## src/rtl/mem_arbiter.sv

```systemverilog
// Two-requester RAM arbiter: icache reads and dcache reads/writes share one RAM port.
// dcache normally wins; a starvation counter forces icache after STARVE_MAX dcache grants.
module mem_arbiter #(
  parameter int STARVE_MAX = 4
) (
  input  logic        CLK,
  input  logic        nRST,
  input  logic        iREN,
  input  logic [31:0] iaddr,
  input  logic        dREN,
  input  logic        dWEN,
  input  logic [31:0] daddr,
  input  logic [31:0] dstore,
  input  logic [1:0]  ramstate,
  input  logic [31:0] ramload,
  output logic        iwait,
  output logic [31:0] iload,
  output logic        dwait,
  output logic [31:0] dload,
  output logic        ramREN,
  output logic        ramWEN,
  output logic [31:0] ramaddr,
  output logic [31:0] ramstore
);

  typedef enum logic [1:0] {IDLE, IGNT, DGNT} state_t;

  localparam logic [1:0] RS_ACCESS = 2'd2;
  localparam logic [3:0] LP_SMAX   = 4'(STARVE_MAX);

  state_t     r_state;
  logic [2:0] r_scnt;

  logic w_dreq, w_access, w_istarve;

  assign w_dreq    = dREN | dWEN;
  assign w_access  = (ramstate == RS_ACCESS);
  assign w_istarve = iREN && ({1'b0, r_scnt} >= LP_SMAX);

  always_ff @(posedge CLK or negedge nRST) begin
    if (!nRST) begin
      r_state <= IDLE;
      r_scnt  <= 3'd0;
    end else begin
      case (r_state)
        IDLE: begin
          if (!iREN) r_scnt <= 3'd0;
          if (w_dreq && !w_istarve) r_state <= DGNT;
          else if (iREN)            r_state <= IGNT;
        end
        IGNT: begin
          // Dropping the request before ACCESS abandons the grant.
          if (!iREN) r_state <= IDLE;
          else if (w_access) begin
            r_state <= IDLE;
            r_scnt  <= 3'd0;
          end
        end
        DGNT: begin
          if (!w_dreq) r_state <= IDLE;
          else if (w_access) begin
            r_state <= IDLE;
            if (iREN && r_scnt != 3'd7) r_scnt <= r_scnt + 3'd1;
          end
        end
        default: r_state <= IDLE;
      endcase
    end
  end

  // Load paths are don't-care outside their grant, so they just follow the RAM.
  assign iload = ramload;
  assign dload = ramload;

  always_comb begin
    ramREN   = 1'b0;
    ramWEN   = 1'b0;
    ramaddr  = 32'd0;
    ramstore = 32'd0;
    iwait    = iREN;
    dwait    = w_dreq;
    case (r_state)
      IGNT: begin
        ramREN  = iREN;
        ramaddr = iaddr;
        iwait   = iREN && !w_access;
      end
      DGNT: begin
        ramWEN   = dWEN;
        ramREN   = dREN && !dWEN;
        ramaddr  = daddr;
        ramstore = dstore;
        dwait    = w_dreq && !w_access;
      end
      default: ;
    endcase
  end

endmodule
```

## config.mk

```make
export PLATFORM = asap7
export DESIGN_NAME = mem_arbiter
export DESIGN_NICKNAME = d
export VERILOG_FILES = /design/src/rtl/mem_arbiter.sv
export SDC_FILE = /design/constraint.sdc
export NUM_CORES = 1
export LEC_CHECK = 0
export BUFFER_PORTS_ARGS = -buffer_cell BUFx2_ASAP7_75t_R
export CORE_AREA = 1 1 8.9 9.1
export CORNER = WC
export DETAILED_ROUTE_END_ITERATION = 6
export DIE_AREA = 0 0 9.9 10.1
export GPL_TIMING_DRIVEN = 0
export HOLD_SLACK_MARGIN = 10.0
export PLACE_DENSITY = 0.86
export RECOVER_POWER = 50
export SYNTH_ARGS = -nofsm -noshare
export SYNTH_HDL_FRONTEND = slang
export SYNTH_SLANG_ARGS = --single-unit
```

## constraint.sdc

```tcl
# times in ps, capacitances in fF
create_clock -name CLK -period 570 [get_ports CLK]
set_clock_uncertainty 20 [all_clocks]
set_input_delay 57 -clock CLK [delete_from_list [all_inputs] [get_ports CLK]]
set_output_delay 57 -clock CLK [all_outputs]
set_load 2 [all_outputs]
```

==> results of run 1 <==
cell families after synthesis:
logic type | after synthesis | synth area share, %
buffers and inverters | 88 | 34.3
AND/OR/NAND/NOR | 54 | 25.9
AO/OA/AOI/OAI | 44 | 29.4
flip-flops | 5 | 10.1
other | 1 | 0.234
final timing paths:
| kind | from | end | slack [ps] | cells past startpoint |
|---|---|---|---|---|
| max | r_state[1] | ramaddr[26] | 88 | 6 |
| min | nRST | r_state[1] | 23 | 3 |
| max reg2reg | r_state[1] | r_scnt[1] | 186 | 5 |
| min reg2reg | r_scnt[1] | r_scnt[1] | 70 | 1 |
| max in group asynchronous | nRST | r_scnt[0] | 491 | 3 |
| min in group CLK | ramstate[1] | r_state[1] | 64 | 4 |
report_power, final:
part / internal [mW] / leakage (nW) / total [mW] / switching (mW)
clock: 0.00546 / 3.77 / 0.00855 / 0.00309
combinational: 0.0719 / 450 / 0.139 / 0.0665
sequential: 0.0103 / 10.4 / 0.0137 / 0.00339
total: 0.0877 / 464 / 0.161 / 0.0730
worst max-delay path, stage by stage, from the launching register on:
cell	delay, ps
DFFASRHQNx1	111
INVx1	49
BUFx12f	39
AND2x4	35
BUFx2	44
AO22x1	39
BUFx2	34
flip-flops by register name, indices dropped and copies added, names as in the netlist:
name	cells
r_state	2
r_scnt	3
layout by cell type, fill, tap and decap left out, types with 3 or more instances in the layout:
| master | netlist | routed |
|---|---|---|
| BUFx2 | 80 | 320 |
| AND3x1 | 37 | 37 |
| AO22x1 | 32 | 32 |
| INVx1 | 6 | 7 |
| NAND2x1 | 5 | 5 |
| DFFASRHQNx1 | 5 | 5 |
| TIEHIx1 | 1 | 5 |
| OA21x2 | 3 | 3 |
| AND4x1 | 3 | 3 |
| AO21x1 | 3 | 3 |
layer usage:
| layer | GRT usage (%) | wire length, um |
|---|---|---|
| M6 | 0 | 0 |
| M7 | 0 | 0 |
| M2 | 19.4 | 276 |
| M4 | 6.33 | 150 |
| M3 | 18.2 | 351 |
| M5 | 6.69 | 135 |
stage by stage:
stage / setup WS (ps) / power, mW / hold slack [ps]
finish: 88.1 / 0.161 / 23.2
detailed placement: 166 / 0.154 / 34.2
global placement: 169 / 0.152 / 33.8
CTS: 106 / 0.163 / 23.2
global route: 72.5 / 0.168 / 23.9
floorplan: 211 / 0.0982 / 8.75
layout make-up:
cell class | instances | area (sq um) | share of cell area, %
Timing Repair Buffer | 236 | 17.2 | 45.2
Multi-Input combinational cell | 98 | 10.4 | 27.2
Buffer | 81 | 6.09 | 16.0
Sequential cell | 5 | 1.90 | 4.98
Tap cell | 58 | 1.69 | 4.44
Inverter | 7 | 0.306 | 0.805
Clock buffer | 4 | 0.292 | 0.766
Tie cell | 5 | 0.219 | 0.575
repair_timing:
item	in CTS	in global routing
endpoints found under the hold margin	5	0
hold buffers	2	0
endpoints found under the setup margin	0	0
==> impl_metrics.tcl, run 1 <==
set metrics [dict create \
    coreArea_sq_um 61.3 \
    grt_setup_unrepaired "false" \
    async_reset_ff_share_pct 100 \
    min_period_ps 482 \
    num-nets-final 572 \
    avgSynthCellArea_sq_um 0.0975 \
    portBuffers 234 \
    layout-drive-gt1-share_pct 75.9 \
    ioPinCount 267 \
    path_clk_slew_ps 18 \
    area_growth_syn_to_layout_pct 103 \
    insertion_delay_ps 51 \
    ant_nets 0 \
    drc 0 \
    grt_max_degree 11 \
    ys_seq_area_share_pct 10.1 \
    dpl_cell_area_sq_um 37.6 \
    synth.area.top_cells "BUFx2, AO22x1, AND3x1" \
    routed_wl_um 913 \
    ys.flop_type "DFFASRHQNx1" \
    dr_total_vias 2854 \
    netlist_area_sq_um 18.7 \
    yosys.area.top_type_share_pct 31.2 \
    clockRootBuffer "BUFx2" \
    required_ps 493 \
    cp_max_fo 10 \
    yosysWarnings 1 \
    fill_cells 361 \
    p_per_area_nw_per_um2 4230 \
    finalNonFillerCells 494 \
    postCtsSetupRepairBufs 0 \
    drt-pass1-iter-count 3 \
    synth_cells 192 \
    place_inst 488 \
    tritoncts "done" \
    grt_pass1_vias 2759 \
    worst_pin_slew_ps 75.2 \
    setup_viol 0 \
    synth_area_leader_cell "BUFx2" \
    die_x_um 9.90 \
    die_h_um 10.1 \
    hold_viol 0 \
    die-area_sq_um 100 \
    final_core_util_pct 62.1 \
    cp.arrival_ps 405 \
    setup_tns_ps 0 \
    gp_congestion 0.592 \
    grt.total_usage_pct 10.2 \
    yosys_register_bits 5 \
    clockBufferDepth 2 \
    ir_drop_mv 0.713 \
    yosysMostFrequentCell "BUFx2" \
    fin_crit_sh_pct 84.5 \
    dpl.hpwl_um 837 \
    holdCritPathClass "input port to asynchronous set/reset pin" \
    cts_repair_resize_count 0 \
    htreeDepth 1 \
    cts_buffers 3 \
    grt_overflow_total 0 \
    num_rows 29 \
    final_area_sq_um 38.1 \
    cts.sinks 5 \
    drt_iter0_drc 43 \
    max_freq_ghz 2.08 \
    timing.slew.headroom_pct 76.5 \
    wl_per_cell_um 1.85 \
    initial_core_util_pct 30.5 \
    crit_path_start_kind "register" \
    antennaDiodeCount 0 \
    leakagePower_nw 464 \
    critical_path_class "register to output port" \
    synth_common_cells "BUFx2, AND3x1, AO22x1" \
    maxSlewViolCount 0 \
    grt_pass1_wl_mm 1.32 \
    end_kind "output port" \
    synth_cell_types 22 \
    outcome "completed" \
    cap_violations 0 \
    viasPerCell 5.78 \
]
(Power assumes the default switching activity.)
==> run 2, diff against run 1 <==
- CORE_AREA: 1 1 8.9 9.1 -> 1 1 9.2 9.4
- DIE_AREA: 0 0 9.9 10.1 -> 0 0 10.2 10.4
- PLACE_DENSITY: 0.86 -> 0.81
- clock period: 570 -> 481 ps (I/O delays scaled with it)
==> run 2 against run 1 <==
Against the previous run: worst setup slack got worse by 61 ps; register-to-register slack got worse by 71 ps; die area up 6.1%; clock power up 19%; largest cell class unchanged.
==> impl_metrics.tcl, run 2 (synthesized netlist as in run 1, its figures left out) <==
set metrics [dict create \
    setup_viol 0 \
    grt_max_degree 11 \
    hold_viol 0 \
    final_area_sq_um 38.1 \
    clockRootBuffer "BUFx2" \
    ioPinCount 267 \
    crit_path_start_kind "register" \
    worst_pin_slew_ps 82.9 \
    path_clk_slew_ps 18 \
    max_freq_ghz 2.20 \
    dr_wl_m4_um 195 \
    holdCritPathClass "input port to asynchronous set/reset pin" \
    wl_per_cell_um 1.88 \
    routed_wl_um 930 \
    viasPerCell 5.65 \
    finalNonFillerCells 496 \
    m2_length_um 240 \
    gp_congestion 0.602 \
    area_growth_syn_to_layout_pct 104 \
    timing.slew.headroom_pct 74.1 \
    cts_buffers 3 \
    dpl.hpwl_um 859 \
    mostFrequentLayoutCells "BUFx2, AND3x1, AO22x1" \
    portBuffers 234 \
    reg2regPathDepth 5 \
    grt_setup_unrepaired "false" \
    htreeDepth 1 \
    num_rows 30 \
    place_inst 490 \
    initial_core_util_pct 28.3 \
    dpl_cell_area_sq_um 37.7 \
    p_per_area_nw_per_um2 5020 \
    cp-startpoint "r_state[1]" \
    die_h_um 10.4 \
    timing.rr.end "r_scnt[1]" \
    die-area_sq_um 106 \
    insertion_delay_ps 51 \
    num-nets-final 572 \
    layout-drive-gt1-share_pct 76.1 \
    coreArea_sq_um 66.0 \
    grt_pass1_vias 2653 \
    ir_drop_mv 0.874 \
    reg_top3 "r_scnt: 3 flops, r_state: 2 flops" \
    m3_length_um 363 \
    ant_nets 0 \
    dr_total_vias 2801 \
    largest_reg_flops 3 \
    setup_tns_ps 0 \
    leakagePower_nw 465 \
    antennaDiodeCount 0 \
    fin_crit_sh_pct 94.4 \
    clockBufferDepth 2 \
    critical_path_class "register to output port" \
    drt-pass1-iter-count 3 \
    cp_max_fo 10 \
    drt_iter0_drc 56 \
    regMostFlops "r_scnt" \
    required_ps 413 \
    outcome "completed" \
    grt_overflow_total 0 \
    drc 0 \
    grt.total_usage_pct 9.57 \
    cp.arrival_ps 386 \
    fill_cells 380 \
    grt_pass1_wl_mm 1.31 \
    rrSetupSlack_ps 115 \
    maxSlewViolCount 0 \
    min_period_ps 454 \
    mostFrequentLayoutCell "BUFx2" \
    end_kind "output port" \
    tritoncts "done" \
    cap_violations 0 \
    cts_repair_resize_count 0 \
    r2r_start "r_state[1]" \
    die_x_um 10.2 \
    cts.sinks 5 \
]
[run 2: cell count changes in the layout (fill, tap and decap cells not counted)]
| cell | delta |
|---|---|
| INVx3 | +1 |
| INVx1 | -1 |
[run 2: per-stage QoR]
step                setup WS (ps)  total power, mW  hold WS, ps  utilization (%)
finish                       27.0            0.192         14.7             57.7
global route                 11.7            0.199         15.0             57.7
floorplan                     131            0.116       -0.148                -
detailed placement           84.8            0.182         25.1             57.1
CTS                          26.0            0.193         14.0             57.7
global placement             85.9            0.181         24.9             57.1
[run 2: worst max path at each step]
stage / to / cells after the start
after detailed placement: ramaddr[14] / 6
after global placement: ramaddr[21] / 6
after floorplan: ramaddr[0] / 5
after global routing: ramaddr[21] / 6
final: ramaddr[22] / 6
after CTS: ramaddr[21] / 6
[run 2: what timing repair did]
item	in CTS	in global routing
setup buffers	0	0
setup endpoints to repair	0	0
hold buffers	2	0
endpoints found under the hold margin	5	0
[run 2: critical path, stage by stage (launching register included)]
cell,delay [ps]
DFFASRHQNx1,112
INVx3,28
BUFx12f,34
AND2x4,33
BUFx2,44
AO22x1,46
BUFx2,35
[run 2: routing by layer]
| layer | GRT usage (%) | up-vias | share of wire [%] |
|---|---|---|---|
| M1 | - | 1097 | - |
| M7 | 0 | - | 0 |
| M3 | 17.0 | 333 | 39 |
| M4 | 6.29 | 154 | 21 |
| M2 | 16.8 | 1217 | 26 |
| M5 | 7.60 | 0 | 14 |
| M6 | 0 | 0 | 0 |
[run 2: area by class of cell]
cell class	count	area, sq um	area share (%)
inverters	7	0.335	0.879
well taps	60	1.75	4.59
tie cells	5	0.219	0.573
multi-input cells	98	10.4	27.1
repair buffers	236	17.2	45.1
clock buffers	4	0.292	0.765
flip-flops and latches	5	1.90	4.97
plain buffers	81	6.09	16.0
[run 2: power breakdown]
group | switching (mW) | internal, mW | total, mW
logic | 0.0790 | 0.0854 | 0.165
registers | 0.00435 | 0.0122 | 0.0166
clock network | 0.00369 | 0.00647 | 0.0102
==> run 3, diff against run 2 <==
- BUFFER_PORTS_ARGS: -buffer_cell BUFx2_ASAP7_75t_R -> default
- CORE_AREA: 1 1 9.2 9.4 -> 1 1 8.2 8.4
- DIE_AREA: 0 0 10.2 10.4 -> 0 0 9.2 9.4
- DONT_BUFFER_PORTS: default -> 1
- PLACE_DENSITY: 0.81 -> default
==> run 3 against run 2 <==
Against the previous run: hold slack improved by 1.2 ps; design area decreased by 45%; non-clock buffer count is 233 lower; register-to-register slack worse by 16 ps; critical endpoint is now ramaddr[23]; first-iteration DRC count up 27%; routed wire length decreased by 28%; largest power group unchanged.
==> impl_metrics.tcl, run 3 (synthesized netlist as in run 1, its figures left out) <==
set metrics [dict create \
    outcome "completed" \
    cp_max_fo 10 \
    ir_drop_mv 0.988 \
    required_ps 413 \
    hold_viol 0 \
    die_x_um 9.20 \
    num-nets-final 339 \
    cap_violations 0 \
    htreeDepth 1 \
    cts_buffers 3 \
    pwr-share-clk_pct 7.5 \
    clockBufferDepth 2 \
    holdCritPathClass "input port to asynchronous set/reset pin" \
    mostFrequentLayoutCells "BUFx2, AND3x1, AO22x1" \
    max_freq_ghz 2.24 \
    clockRootBuffer "BUFx2" \
    cp_slowest_stage_delay_ps 111 \
    wl_per_cell_um 2.61 \
    largest_reg_flops 3 \
    path_clk_slew_ps 18 \
    crit_path_start_kind "register" \
    postCtsSetupRepairBufs 0 \
    worst_pin_slew_ps 72.1 \
    reg2regPathDepth 5 \
    path_cells "INVx1, BUFx12f, AND2x4, BUFx2, AO22x1" \
    gp_congestion 0.580 \
    insertion_delay_ps 51 \
    grt_overflow_total 0 \
    dpl.hpwl_um 619 \
    swShare_pct 52.9 \
    regMostFlops "r_scnt" \
    fin_crit_sh_pct 93.0 \
    p_per_area_nw_per_um2 6460 \
    grt.total_usage_pct 8.44 \
    initial_core_util_pct 36.0 \
    ant_nets 0 \
    antennaDiodeCount 0 \
    rrSetupSlack_ps 99 \
    grt_pass1_vias 1952 \
    r2r_start "r_state[1]" \
    num_rows 27 \
    layout-drive-gt1-share_pct 48.3 \
    setup_viol 0 \
    power_frac_comb_pct 80.6 \
    end_kind "output port" \
    reg_top3 "r_scnt: 3 flops, r_state: 2 flops" \
    p_int_uw 63.5 \
    mostFrequentLayoutCell "BUFx2" \
    coreArea_sq_um 52.0 \
    ioPinCount 267 \
    drt-pass1-iter-count 3 \
    cp.arrival_ps 379 \
    maxSlewViolCount 0 \
    dr_total_vias 1891 \
    portBuffers 0 \
    leakagePower_nw 213 \
    grt_setup_unrepaired "false" \
    die-area_sq_um 86.5 \
    grt_pass1_wl_um 941 \
    grt_max_degree 11 \
    tritoncts "done" \
    setup_tns_ps 0 \
    min_period_ps 447 \
    routed_wl_um 671 \
    area_growth_syn_to_layout_pct 11.9 \
    crit_slowest_cell "DFFASRHQNx1" \
    dpl_cell_area_sq_um 20.5 \
    timing.rr.end "r_scnt[1]" \
    drc 0 \
    drt_iter0_drc 71 \
    timing.slew.headroom_pct 77.5 \
    final_area_sq_um 21.0 \
    fill_cells 285 \
    cts.sinks 5 \
    critical_path_class "register to output port" \
    p_sw_uw 71.6 \
    seqPwrFrac_pct 12.0 \
    die_h_um 9.40 \
    viasPerCell 7.36 \
]
run 3: cell count changes in the layout (fill, tap and decap cells not counted), sizes merged:
cell  change
BUF     -233
run 3: worst max path at each step:
stage	start	endpoint	slack [ps]	cells past startpoint
6_report	r_state[1]	ramaddr[23]	34	5
5_1_grt	r_state[1]	ramaddr[23]	18	5
4_1_cts	r_state[1]	ramaddr[28]	49	5
3_5_place_dp	r_state[1]	ramaddr[28]	108	5
3_3_place_gp	r_state[1]	ramaddr[18]	108	5
2_1_floorplan	r_state[1]	ramaddr[0]	131	5
run 3: worst max-delay path: cells and delay by family (launching register included):
family | cells | cell delay (ps)
AO/OA/AOI/OAI | 1 | 51
flip-flops | 1 | 111
AND/OR/NAND/NOR | 1 | 34
buffers and inverters | 3 | 129
run 3: cell type report:
cell class | instances | area [sq um] | area share, %
plain buffers | 81 | 6.09 | 29.1
clock buffers | 4 | 0.292 | 1.39
inverters | 7 | 0.306 | 1.46
multi-input cells | 98 | 10.4 | 49.4
flip-flops and latches | 5 | 1.90 | 9.05
well taps | 54 | 1.57 | 7.52
tie cells | 5 | 0.219 | 1.04
repair buffers | 3 | 0.219 | 1.04
run 3: what timing repair did:
item                                   4_1_cts  5_1_grt
endpoints found under the hold margin        5        0
gates resized for setup                      0        0
hold buffers                                 3        0
run 3: metrics by stage:
step / hold WS (ps) / total power [mW] / setup WS [ps] / util (%) / std cells
2_1_floorplan: -0.148 / 0.116 / 131 / - / 196
3_3_place_gp: 0.0936 / 0.127 / 108 / 39.4 / 250
3_5_place_dp: 0.0956 / 0.126 / 108 / 39.4 / 250
4_1_cts: 15.8 / 0.137 / 48.9 / 40.4 / 257
5_1_grt: 13.8 / 0.141 / 18.4 / 40.3 / 257
6_report: 15.9 / 0.135 / 33.9 / 40.3 / 257
run 3: layer usage:
| layer | vias up | wire (um) | part of all wire [%] | track usage [%] |
|---|---|---|---|---|
| M1 | 631 | - | - | - |
| M2 | 809 | 183 | 27 | 14.3 |
| M3 | 316 | 229 | 34 | 13.3 |
| M4 | 135 | 144 | 21 | 7.82 |
| M5 | 0 | 113 | 17 | 7.12 |
| M6 | 0 | 0 | 0 | 0 |
| M7 | - | 0 | 0 | 0 |
run 3: power groups by stage:
| stage | clock network, mW | logic, mW | registers, mW |
|---|---|---|---|
| finish | 0.0101 | 0.109 | 0.0162 |
| global route | 0.0110 | 0.114 | 0.0164 |
| CTS | 0.0103 | 0.110 | 0.0165 |
| detailed placement | 0 | 0.110 | 0.0167 |
| global placement | 0 | 0.110 | 0.0167 |
| floorplan | 0 | 0.100 | 0.0162 |
